File: config.mk
export PLATFORM = ihp-sg13g2
export DESIGN_NAME = encoder_position_tracker
export DESIGN_NICKNAME = d
export VERILOG_FILES = /design/src/rtl/enc_pkg.sv /design/src/rtl/enc_window_timer.sv /design/src/rtl/encoder_position_tracker.sv
export SDC_FILE = /design/constraint.sdc
export NUM_CORES = 1
export LEC_CHECK = 0
export BUFFER_PORTS_ARGS = -buffer_cell sg13g2_buf_2
export CAP_MARGIN = 5
export CORE_MARGIN = 17
export CORE_UTILIZATION = 30
export DETAILED_ROUTE_END_ITERATION = 8
export GPL_ROUTABILITY_DRIVEN = 0
export GPL_TIMING_DRIVEN = 0
export PLACE_DENSITY = 0.53
export SYNTH_ARGS = -nofsm -noshare
export SYNTH_HDL_FRONTEND = slang
export SYNTH_HIERARCHICAL = 1
export SYNTH_SLANG_ARGS = --single-unit
File: constraint.sdc
create_clock -name clk -period 1.95 [get_ports clk]
set_input_delay 0.585 -clock clk [delete_from_list [all_inputs] [get_ports clk]]
set_output_delay 0.585 -clock clk [all_outputs]
set_load 0.005 [all_outputs]
File: src/rtl/enc_pkg.sv
// Shared step-code definitions for the quadrature decoder and position tracker.
package enc_pkg;

  typedef enum logic [1:0] {
    DIR_NONE = 2'b00,
    DIR_CW   = 2'b01,
    DIR_CCW  = 2'b10,
    DIR_ERR  = 2'b11
  } dir_e;

  // Illegal codes contribute no motion; they are flagged separately.
  function automatic logic signed [1:0] dir_delta(input logic [1:0] dir);
    case (dir)
      DIR_CW:  return 2'sb01;
      DIR_CCW: return 2'sb11;
      default: return 2'sb00;
    endcase
  endfunction

endpackage

File: src/rtl/enc_window_timer.sv
// Free-running window counter; tc marks the last cycle of each velocity window.
module enc_window_timer #(
  parameter int unsigned WINDOW_CYCLES = 50000
) (
  input  logic clk,
  input  logic rst_n,
  output logic tc
);

  localparam int unsigned CW = (WINDOW_CYCLES > 1) ? $clog2(WINDOW_CYCLES) : 1;
  localparam logic [CW-1:0] LAST = CW'(WINDOW_CYCLES - 1);

  logic [CW-1:0] count;

  always_ff @(posedge clk or negedge rst_n) begin
    if (!rst_n)            count <= '0;
    else if (count == LAST) count <= '0;
    else                    count <= count + CW'(1);
  end

  assign tc = (count == LAST);

endmodule

File: src/rtl/encoder_position_tracker.sv
// Wrapping position counter, saturating windowed velocity and error flag
// driven by the decoder's per-clock step code.
module encoder_position_tracker
  import enc_pkg::*;
#(
  parameter int unsigned POS_WIDTH     = 16,
  parameter int unsigned VEL_WIDTH     = 12,
  parameter int unsigned WINDOW_CYCLES = 50000
) (
  input  logic                 clk,
  input  logic                 rst_n,
  input  logic [1:0]           dir,
  input  logic                 clear,
  input  logic                 preset_en,
  input  logic [POS_WIDTH-1:0] preset_val,
  output logic [POS_WIDTH-1:0] position,
  output logic [VEL_WIDTH-1:0] velocity,
  output logic                 vel_valid,
  output logic                 wrap_pulse,
  output logic                 err_sticky
);

  localparam logic [POS_WIDTH-1:0] POS_MAX = {1'b0, {(POS_WIDTH-1){1'b1}}};
  localparam logic [POS_WIDTH-1:0] POS_MIN = {1'b1, {(POS_WIDTH-1){1'b0}}};
  // Symmetric saturation limits, one bit wider than the accumulator.
  localparam logic signed [VEL_WIDTH:0] VMAX = {2'b00, {(VEL_WIDTH-1){1'b1}}};
  localparam logic signed [VEL_WIDTH:0] VMIN = {2'b11, {(VEL_WIDTH-2){1'b0}}, 1'b1};

  logic                        tc;
  logic signed [1:0]           delta;
  logic [POS_WIDTH-1:0]        pos_next;
  logic                        wrap_next;
  logic [VEL_WIDTH-1:0]        acc;
  logic signed [VEL_WIDTH:0]   acc_sum;
  logic [VEL_WIDTH-1:0]        acc_sat;

  enc_window_timer #(
    .WINDOW_CYCLES(WINDOW_CYCLES)
  ) u_timer (
    .clk  (clk),
    .rst_n(rst_n),
    .tc   (tc)
  );

  assign delta = dir_delta(dir);

  always_comb begin
    pos_next  = position + {{(POS_WIDTH-2){delta[1]}}, delta};
    wrap_next = 1'b0;
    if (clear) begin
      pos_next = '0;
    end else if (preset_en) begin
      pos_next = preset_val;
    end else begin
      wrap_next = (dir == DIR_CW  && position == POS_MAX) ||
                  (dir == DIR_CCW && position == POS_MIN);
    end
  end

  always_comb begin
    acc_sum = $signed({acc[VEL_WIDTH-1], acc}) +
              $signed({{(VEL_WIDTH-1){delta[1]}}, delta});
    if (acc_sum > VMAX)      acc_sat = VMAX[VEL_WIDTH-1:0];
    else if (acc_sum < VMIN) acc_sat = VMIN[VEL_WIDTH-1:0];
    else                     acc_sat = acc_sum[VEL_WIDTH-1:0];
  end

  always_ff @(posedge clk or negedge rst_n) begin
    if (!rst_n) begin
      position   <= '0;
      wrap_pulse <= 1'b0;
      err_sticky <= 1'b0;
    end else begin
      position   <= pos_next;
      wrap_pulse <= wrap_next;
      if (clear)                err_sticky <= 1'b0;
      else if (dir == DIR_ERR)  err_sticky <= 1'b1;
    end
  end

  // The accumulator ignores clear/preset: velocity tracks physical motion.
  always_ff @(posedge clk or negedge rst_n) begin
    if (!rst_n) begin
      acc       <= '0;
      velocity  <= '0;
      vel_valid <= 1'b0;
    end else begin
      vel_valid <= tc;
      if (tc) begin
        velocity <= acc_sat;
        acc      <= '0;
      end else begin
        acc      <= acc_sat;
      end
    end
  end

endmodule

==> results of run 1 <==
## sequential cells by signal (all words and copies together), names as in the netlist
register and count:
acc 12, err_sticky 1, position 16, u_timer/count 16, vel_valid 1, velocity 12, wrap_pulse 1
## where the power goes
part	total (mW)	switching [mW]	internal (mW)
clock	1.71	0.479	1.23
combinational	0.580	0.305	0.275
sequential	1.89	0.107	1.78
total	4.18	0.890	3.29
## timing repair
| item | CTS | global route |
|---|---|---|
| setup endpoints to repair | 5 | 24 |
| setup buffers | 0 | 4 |
| endpoints found under the hold margin | 0 | 0 |
| gates resized for setup | 0 | 3 |
| pin swaps | 1 | 2 |
## cells by family after synthesis
family / after synthesis / share of synthesized area
AND/OR/NAND/NOR: 196 / 0.289
AO/OA/AOI/OAI: 60 / 0.0903
flip-flops: 59 / 0.463
XOR/XNOR: 42 / 0.0976
buffers and inverters: 29 / 0.0404
multiplexers: 7 / 0.0203
## cell type report
| cell class | instances | area share |
|---|---|---|
| plain buffers | 15 | 0.0229 |
| clock buffers | 17 | 0.0975 |
| clock inverters | 5 | 0.00354 |
| inverters | 14 | 0.00991 |
| multi-input cells | 305 | 0.406 |
| flip-flops and latches | 59 | 0.376 |
| repair buffers | 77 | 0.0845 |
## critical path, delay by kind of cell
kind	cells	cell delay (ns)
buffers and inverters	3	0.32
multiplexers	1	0.10
AND/OR/NAND/NOR	3	0.58
AO/OA/AOI/OAI	3	0.40
## cell usage in the layout (no fill, tap or decap), types with 2 or more instances in the layout
cell type and n:
o21ai_1 37, xnor2_1 27, nand2_1 36, or3_1 3, nand3b_1 4, nor2_1 49
nor4_1 6, mux2_1 7, buf_2 52, nor3_1 8, a22oi_1 6, nor4_2 5
buf_16 16, buf_8 4, or2_1 6, nor2b_1 14, buf_1 35, or4_1 2
dfrbpq_1 59, buf_4 2, a21oi_1 15, nand2_2 2, inv_1 19, nand3_1 14
xor2_1 15, and4_1 6, and2_1 12, nand2b_1 10, nor2_2 3, nand4_1 12
## path summary, 6_finish.rpt
| path | to | slack, ns | cells after the start |
|---|---|---|---|
| min in group asynchronous | position[7] | 0.64 | 2 |
| setup / recovery | velocity[8] | 0.13 | 10 |
| max in group asynchronous | acc[11] | 0.82 | 4 |
| hold reg to reg | u_timer/count[3] | 0.28 | 1 |
| setup reg to reg | velocity[8] | 0.20 | 10 |
| hold / removal | u_timer/count[3] | 0.28 | 1 |
## metrics by stage
step / worst slack [ns] / util / cells / instance area, um2
after global placement: -0.0447 / 0.332 / 442 / 6690
after detailed placement: -0.207 / 0.341 / 466 / 6870
final: 0.126 / 0.382 / 492 / 7690
after floorplan: 0.312 / - / 393 / 6250
after global routing: 0.0275 / 0.382 / 492 / 7690
after CTS: 0.0255 / 0.379 / 488 / 7640
## metal layers
metal,share of wire,global-route usage,vias to the layer above
Metal1,-,-,1586
Metal2,0.54,0.146,1425
Metal3,0.44,0.0946,51
Metal4,0.016,0,0
Metal5,0,0,-
==> out/results.ini, run 1 <==
[worst_setup_path]
critPathArrivalTime_ns = 2.00
cp-start-kind = input port
crit_fanout = 8
crit_start = dir[0]
cp-end-kind = flop
slowest_stage = or3_1
max_stage_delay_ns = 0.26
cp_cell_sequence = buf_8, buf_1, nand3b_1, or3_1, o21ai_1, a221oi_1, o21ai_1, buf_1, nor2b_1, mux2_1
critPathKind = input port to flop
r2r-start = acc[0]
required_ns = 2.13

[detailed_routing]
wl_um = 13100
dr_wl_metal3_um = 5810
vias_per_cell = 6.22
dr.pass1.iters = 4
wl_per_cell_um = 26.7
remaining_drc_errors = 0
drt_iter0_drc = 199
drt-metal2-wl_um = 7120
drtAntennaViolNets = 0
vias = 3062
wl_metal4_um = 214

[floorplanning]
coreArea_um2 = 20100
std_cell_rows = 37
tap_cells = 0
pin_count = 53
die-area_um2 = 31800
die_x_um = 178
die_h_um = 178
initial_utilization = 0.310

[synthesis]
synth_largest_area_cell = dfrbpq_1
yosys_warnings = 4
synth-seq-cells = 59
netlist.area_leader.share = 0.463
syn_avg_cell_area_um2 = 15.9
yosysMostFrequentCell = dfrbpq_1
syn_nets = 415
yosysSeqAreaShare = 0.463
ys_top_cells_by_count = dfrbpq_1, nor2_1, nand2_1, o21ai_1, xnor2_1
syn_area_um2 = 6250
ys.flop_type = dfrbpq_1
synth_cell_types = 35
synthCells = 393
synth_area_leaders = dfrbpq_1, xnor2_1, nor2_1

[pwr]
ir_drop_v = 0.00955
p_leak_nw = 827
p_per_area_nw_per_um2 = 544
fin_total_pwr_mw = 4.18

[global_routing]
track_usage = 0.0587
grt_pass1_vias = 3219
grt_pass1_wl_um = 21000
grt_antenna_before_repair = 0
grt_max_degree = 17
grt-ovfl-total = 0

[sta]
hold_viol_final = 0
fin_setup_tns_ns = 0
drv_fanout = 1
final_max_slew_viol_count = 0
worstMarginPinSlew_ns = 0.317
setup_violations = 0
fin_skew_ns = 0.0101
rsz0062_at_grt = false
slew-limit-headroom = 0.873
fmax_mhz = 548
fin_hold_ws_ns = 0.284
post-route-min-period_ns = 1.82
finalCritPeriodShare = 0.936

[clock_network]
clkLatencyLatePin_ns = 0.29
htreeDepth = 4
holdBufCountCts = 0
path_clk_slew_ns = 0.03
cts_max_path_buffers = 2
tritoncts = built
cts_buffers = 17
clockRootBuffer = buf_8
clock_sinks = 59

[final_layout]
drive_gt1_frac = 0.177
multi_input_comb_area_um2 = 3120
seqCellArea_um2 = 2890
syn2layout_area_growth_pct = 23.1
fin_nets = 511
nFillCells = 1269
n_antenna_cell = 0

[place]
portBuffers = 49
hpwl_um = 10100

[flow_run]
drv_cap = 0

[run_status]
violations = fanout limit
outcome = finished with violations

[min_path]
hold_class = flop to flop
hold_start = u_timer/count[3]

Power figures use the tool's default switching activity.
==> run 2: changes to the inputs <==
- CELL_PAD_IN_SITES_DETAIL_PLACEMENT: unset -> 0
- CELL_PAD_IN_SITES_GLOBAL_PLACEMENT: unset -> 2
- PLACE_DENSITY: 0.53 -> 0.72
==> out/results.ini, run 2 (synthesis results as in run 1) <==
[worst_setup_path]
critPathKind = input port to flop
r2r-start = acc[0]
cp-end-kind = flop
crit_fanout = 8  ; unchanged
crit_end = position[15]
critPathArrivalTime_ns = 1.97  ; -0.03 ns
required_ns = 2.11  ; -0.02 ns
r2r-end = acc[2]
cp-start-kind = input port
reg2regPathDepth = 10  ; unchanged
reg2reg_slack_ns = 0.21  ; about the same
crit_start = dir[0]

[sta]
hold_viol_final = 0  ; unchanged
setup_violations = 0  ; unchanged
drv_fanout = 1  ; unchanged
worstMarginPinSlew_ns = 0.335  ; +0.0177 ns
post-route-min-period_ns = 1.81  ; -0.0124 ns
fmax_mhz = 552  ; +0.68%
rsz0062_at_grt = false
slew-limit-headroom = 0.866  ; -0.00706
finalWorstSetupSlack_ns = 0.138  ; +0.0124 ns
fin_skew_ns = 0.0102  ; +0.000110 ns
final_max_slew_viol_count = 0  ; unchanged
finalCritPeriodShare = 0.929  ; -0.00634
fin_hold_ws_ns = 0.281  ; -0.00307 ns

[global_routing]
grt_antenna_before_repair = 0  ; unchanged
grt_pass1_vias = 3154  ; -2.0%
grt-ovfl-total = 0  ; unchanged
grt_max_degree = 17  ; unchanged
track_usage = 0.0581  ; -0.000591
grt_pass1_wl_um = 20800  ; -1.2%

[place]
portBuffers = 49  ; unchanged
hpwl_um = 10300  ; +1.2%
place_area_um2 = 6870  ; unchanged
dp_cells = 466  ; unchanged
pre_cts_ws_ns = -0.192  ; +0.0156 ns

[final_layout]
layout_common_cells = dfrbpq_1, buf_2, nor2_1
finalNonFillerCells = 490  ; -0.41%
drive_gt1_frac = 0.178  ; +0.000722
fin_nets = 509  ; -0.39%
syn2layout_area_growth_pct = 22.9
final_cell_area_um2 = 7680  ; -0.12%
largestRegisters = position x16, u_timer/count x16
n_antenna_cell = 0  ; unchanged
layout_commonest_cell = dfrbpq_1

[floorplanning]
tap_cells = 0  ; unchanged
die-area_um2 = 31800  ; unchanged
std_cell_rows = 37  ; unchanged
initial_utilization = 0.310  ; unchanged
pin_count = 53  ; unchanged
coreArea_um2 = 20100  ; unchanged
die_h_um = 178  ; unchanged
die_x_um = 178  ; unchanged

[detailed_routing]
drt_iter0_drc = 137  ; -31%
dr.pass1.iters = 4  ; unchanged
vias_per_cell = 5.89  ; -5.4%
wl_um = 13100  ; -0.14%
drtAntennaViolNets = 0  ; unchanged
wl_per_cell_um = 26.8  ; +0.26%
remaining_drc_errors = 0  ; unchanged
vias = 2884  ; -5.8%

[clock_network]
htreeDepth = 4  ; unchanged
cts_max_path_buffers = 2  ; unchanged
clock_sinks = 59  ; unchanged
tritoncts = built
path_clk_slew_ns = 0.03  ; about the same
clockRootBuffer = buf_8
clkLatencyLatePin_ns = 0.29  ; about the same
cts_buffers = 17  ; unchanged

[pwr]
p_leak_nw = 818  ; -1.1%
p_per_area_nw_per_um2 = 544  ; +0.11%
ir_drop_v = 0.00672  ; -30%

[min_path]
hold_class = flop to flop
hold_start = err_sticky

[run_status]
outcome = finished with violations
violations = fanout limit

[flow_run]
drv_cap = 0  ; unchanged

==> run 2: how the worst min path moves through the flow <==
stage                            end  slack, ns  depth (start not counted)
floorplan           u_timer/count[3]       0.26                          1
global placement    u_timer/count[3]       0.27                          1
detailed placement        err_sticky       0.28                          2
CTS                       err_sticky       0.29                          2
global route        u_timer/count[3]       0.30                          1
finish                    err_sticky       0.28                          2
==> run 2: area by class of cell <==
class	instances	area, um2
Sequential cell	59	2890
Clock inverter	5	27.2
Inverter	14	76.2
Clock buffer	17	749
Timing Repair Buffer	75	640
Buffer	15	176
Fill cell	1318	12500
Multi-Input combinational cell	305	3120
==> run 2: layer usage <==
metal / up-vias / GRT usage / wire length (um)
Metal1: 1584 / - / -
Metal2: 1287 / 0.142 / 7150
Metal3: 13 / 0.0953 / 5920
Metal4: 0 / 0 / 49
Metal5: - / 0 / 0
==> run 2: where the power goes <==
part / switching [mW] / internal (mW)
Sequential: 0.108 / 1.78
Clock: 0.475 / 1.23
Combinational: 0.308 / 0.275
Total: 0.890 / 3.29
==> run 2: what timing repair did <==
item | 4_1_cts | 5_1_grt
hold buffers | 0 | 0
gates resized for setup | 0 | 2
setup endpoints to repair | 0 | 15
setup buffers | 0 | 2
==> run 2: critical path, cell delays in order <==
cell and delay (ns):
buf_8 0.05, buf_1 0.16, nand2b_1 0.15, buf_1 0.14, buf_1 0.20, nand4_1 0.15
nor3_1 0.15, nor2_1 0.08, xor2_1 0.11, o21ai_1 0.09, nor2b_1 0.10
==> run 2: through the flow <==
stage	util	setup TNS (ns)	power, mW
after global placement	0.332	-0.592	2.46
after floorplan	-	0	2.30
after CTS	0.379	0	4.21
after global routing	0.381	0	4.35
final	0.381	0	4.18
after detailed placement	0.341	-3.41	2.48
==> run 3: changes to the inputs <==
- MAX_ROUTING_LAYER: unset -> Metal4
- SYNTH_HIERARCHICAL: 1 -> unset
==> out/results.ini, run 3 <==
[run_status]
outcome = finished with violations
violations = fanout limit

[sta]
fin_hold_ws_ns = 0.279  ; -0.00202 ns
hold_viol_final = 0  ; unchanged
slew-limit-headroom = 0.804  ; -0.0619
setup_violations = 0  ; unchanged
post-route-min-period_ns = 1.88  ; +0.0715 ns
rsz0062_at_grt = false
fin_skew_ns = 0.00747  ; -0.00270 ns
finalCritPeriodShare = 0.966  ; +0.0367
drv_fanout = 1  ; unchanged
fmax_mhz = 531  ; -3.8%
final_max_slew_viol_count = 0  ; unchanged
finalWorstSetupSlack_ns = 0.0664  ; -0.0715 ns
worstMarginPinSlew_ns = 0.490  ; +0.155 ns
fin_setup_tns_ns = 0  ; unchanged

[worst_setup_path]
cp_cell_sequence = buf_16, nor2b_2, buf_8, buf_4, and4_1, buf_8, buf_4, nand4_1, buf_1, buf_1, buf_1, buf_1, buf_1, o21ai_1, and2_1, o21ai_1
reg2reg_slack_ns = 0.32  ; +0.11 ns
cp-start-kind = input port
required_ns = 2.12  ; about the same
crit_top_cell = buf_1
max_stage_delay_ns = 0.16  ; -0.04 ns
crit_end = velocity[11]
reg2regPathDepth = 13  ; +3
r2r-end = velocity[11]
slowest_stage = and4_1
cp-end-kind = flop
critPathArrivalTime_ns = 2.06  ; +0.09 ns
critPathKind = input port to flop
crit_fanout = 8  ; unchanged
r2r-start = acc[5]
crit_start = dir[0]

[final_layout]
syn2layout_area_growth_pct = 21.3
finalNonFillerCells = 528  ; +7.8%
fin_nets = 547  ; +7.5%
drive_gt1_frac = 0.191  ; +0.0137
layout_commonest_cell = dfrbpq_1
layout_common_cells = dfrbpq_1, buf_2, buf_1
finish.utilization = 0.373  ; -0.00836
n_antenna_cell = 0  ; unchanged
final_cell_area_um2 = 8260  ; +7.6%
largestRegisters = position x16, u_timer.count x16

[pwr]
p_leak_nw = 921  ; +13%
p_per_area_nw_per_um2 = 535  ; -1.7%
fin_total_pwr_mw = 4.42  ; +5.8%
ir_drop_v = 0.00635  ; -5.6%

[detailed_routing]
remaining_drc_errors = 0  ; unchanged
top_layer_used = Metal4
dr.pass1.iters = 4  ; unchanged
wl_um = 14400  ; +9.7%
dr_wl_metal3_um = 6690  ; +13%
vias_per_cell = 6.13  ; +4.1%
wl_metal4_um = 211  ; +330%
drt_iter0_drc = 159  ; +16%
wl_per_cell_um = 27.3  ; +1.8%
vias = 3235  ; +12%
drtAntennaViolNets = 0  ; unchanged
drt-metal2-wl_um = 7480  ; +4.6%

[floorplanning]
pin_count = 53  ; unchanged
tap_cells = 0  ; unchanged
coreArea_um2 = 22100  ; +10%
die_x_um = 185  ; +3.6%
die_h_um = 185  ; +3.6%
std_cell_rows = 39  ; +5.4%
die-area_um2 = 34100  ; +7.3%
initial_utilization = 0.307  ; -0.00273

[synthesis]
yosys_warnings = 1  ; -3
syn_avg_cell_area_um2 = 15.9  ; about the same
ys_top_cells_by_count = dfrbpq_1, nand2_1, nor2_1, o21ai_1, buf_1
syn_area_um2 = 6810  ; +9.0%
ys.flop_type = dfrbpq_1
yosysSeqAreaShare = 0.424  ; -0.0382
netlist.area_leader.share = 0.424  ; -0.0382
synth_cell_types = 37  ; +5.7%
yosysMostFrequentCell = dfrbpq_1
synthCells = 428  ; +8.9%
synth_largest_area_cell = dfrbpq_1
synth-seq-cells = 59  ; unchanged
synth_area_leaders = dfrbpq_1, o21ai_1, nand2_1
syn_nets = 450  ; +8.4%

[clock_network]
htreeDepth = 4  ; unchanged
cts_buffers = 17  ; unchanged
clockRootBuffer = buf_8
clkLatencyLatePin_ns = 0.29  ; about the same
cts_max_path_buffers = 2  ; unchanged
path_clk_slew_ns = 0.03  ; about the same
clock_sinks = 59  ; unchanged
tritoncts = built

[place]
portBuffers = 48  ; -2.0%
dp_cells = 500  ; +7.3%
hpwl_um = 11400  ; +11%
pre_cts_ws_ns = -0.507  ; -0.315 ns
place_area_um2 = 7420  ; +8.1%

[global_routing]
grt-ovfl-total = 0  ; unchanged
grt_pass1_vias = 3476  ; +10%
grt_antenna_before_repair = 0  ; unchanged
grt_pass1_wl_um = 22600  ; +9.0%
track_usage = 0.0826  ; +0.0245
grt_max_degree = 17  ; unchanged

[min_path]
min_path_cells = 2  ; unchanged
hold_class = flop to flop

[flow_run]
drv_cap = 0  ; unchanged

## run 3: changes by cell type in the layout (fill, tap and decap cells not counted), sizes merged, moves of 6 or more
cell / change
and2: +6
nand4: +8
nor2b: -13
nor2: -19
nor3: +7
nand3: +6
xnor2: -8
nand2b: -7
and3: +6
buf: +28
## run 3: how the worst min path moves through the flow
stage | from | end | slack [ns]
after floorplan | u_timer.count[12] | u_timer.count[12] | 0.26
after global placement | velocity[9] | velocity[9] | 0.27
after detailed placement | velocity[2] | velocity[2] | 0.28
after CTS | velocity[2] | velocity[2] | 0.28
after global routing | velocity[8] | velocity[8] | 0.30
final | velocity[9] | velocity[9] | 0.28
## run 3: final cells by class
class	instances	area, um2
fillers	1419	13900
inverters	19	103
plain buffers	40	584
clock inverters	5	27.2
flip-flops and latches	59	2890
repair buffers	78	670
clock buffers	17	749
multi-input cells	310	3240
## run 3: report_power, final
part | switching [mW] | internal [mW] | total [mW]
clock network | 0.476 | 1.23 | 1.71
registers | 0.0707 | 1.79 | 1.86
logic | 0.445 | 0.408 | 0.853
total | 0.991 | 3.43 | 4.42
## run 3: logic make-up (layout without fill, tap and decap cells)
kind of cell    Yosys count  count (layout)  share of synthesized area
buf+inv                  59             159                      0.101
mux                       7               7                     0.0187
xor+xnor                 37              37                     0.0789
simple gates            198             198                      0.274
flops                    59              59                      0.424
compound gates           68              68                      0.103
## run 3: metal layers
| metal | track usage | vias to the layer above |
|---|---|---|
| Metal4 | 0.000657 | 0 |
| Metal3 | 0.0992 | 37 |
| Metal5 | - | - |
| Metal1 | - | 1712 |
| Metal2 | 0.143 | 1486 |
## run 3: what timing repair did
| action | 4_1_cts | 5_1_grt |
|---|---|---|
| pin swaps | 2 | 3 |
| gates resized for setup | 2 | 4 |
| endpoints found under the setup margin | 8 | 14 |
| setup buffers | 6 | 0 |
| hold buffers | 0 | 0 |
| gates cloned | 0 | 0 |
## run 3: critical path: cells and delay by family
family | cells | cell delay [ns]
AOI/OAI and AO/OA | 2 | 0.13
buffers and inverters | 10 | 0.78
and+or+nand+nor | 4 | 0.54
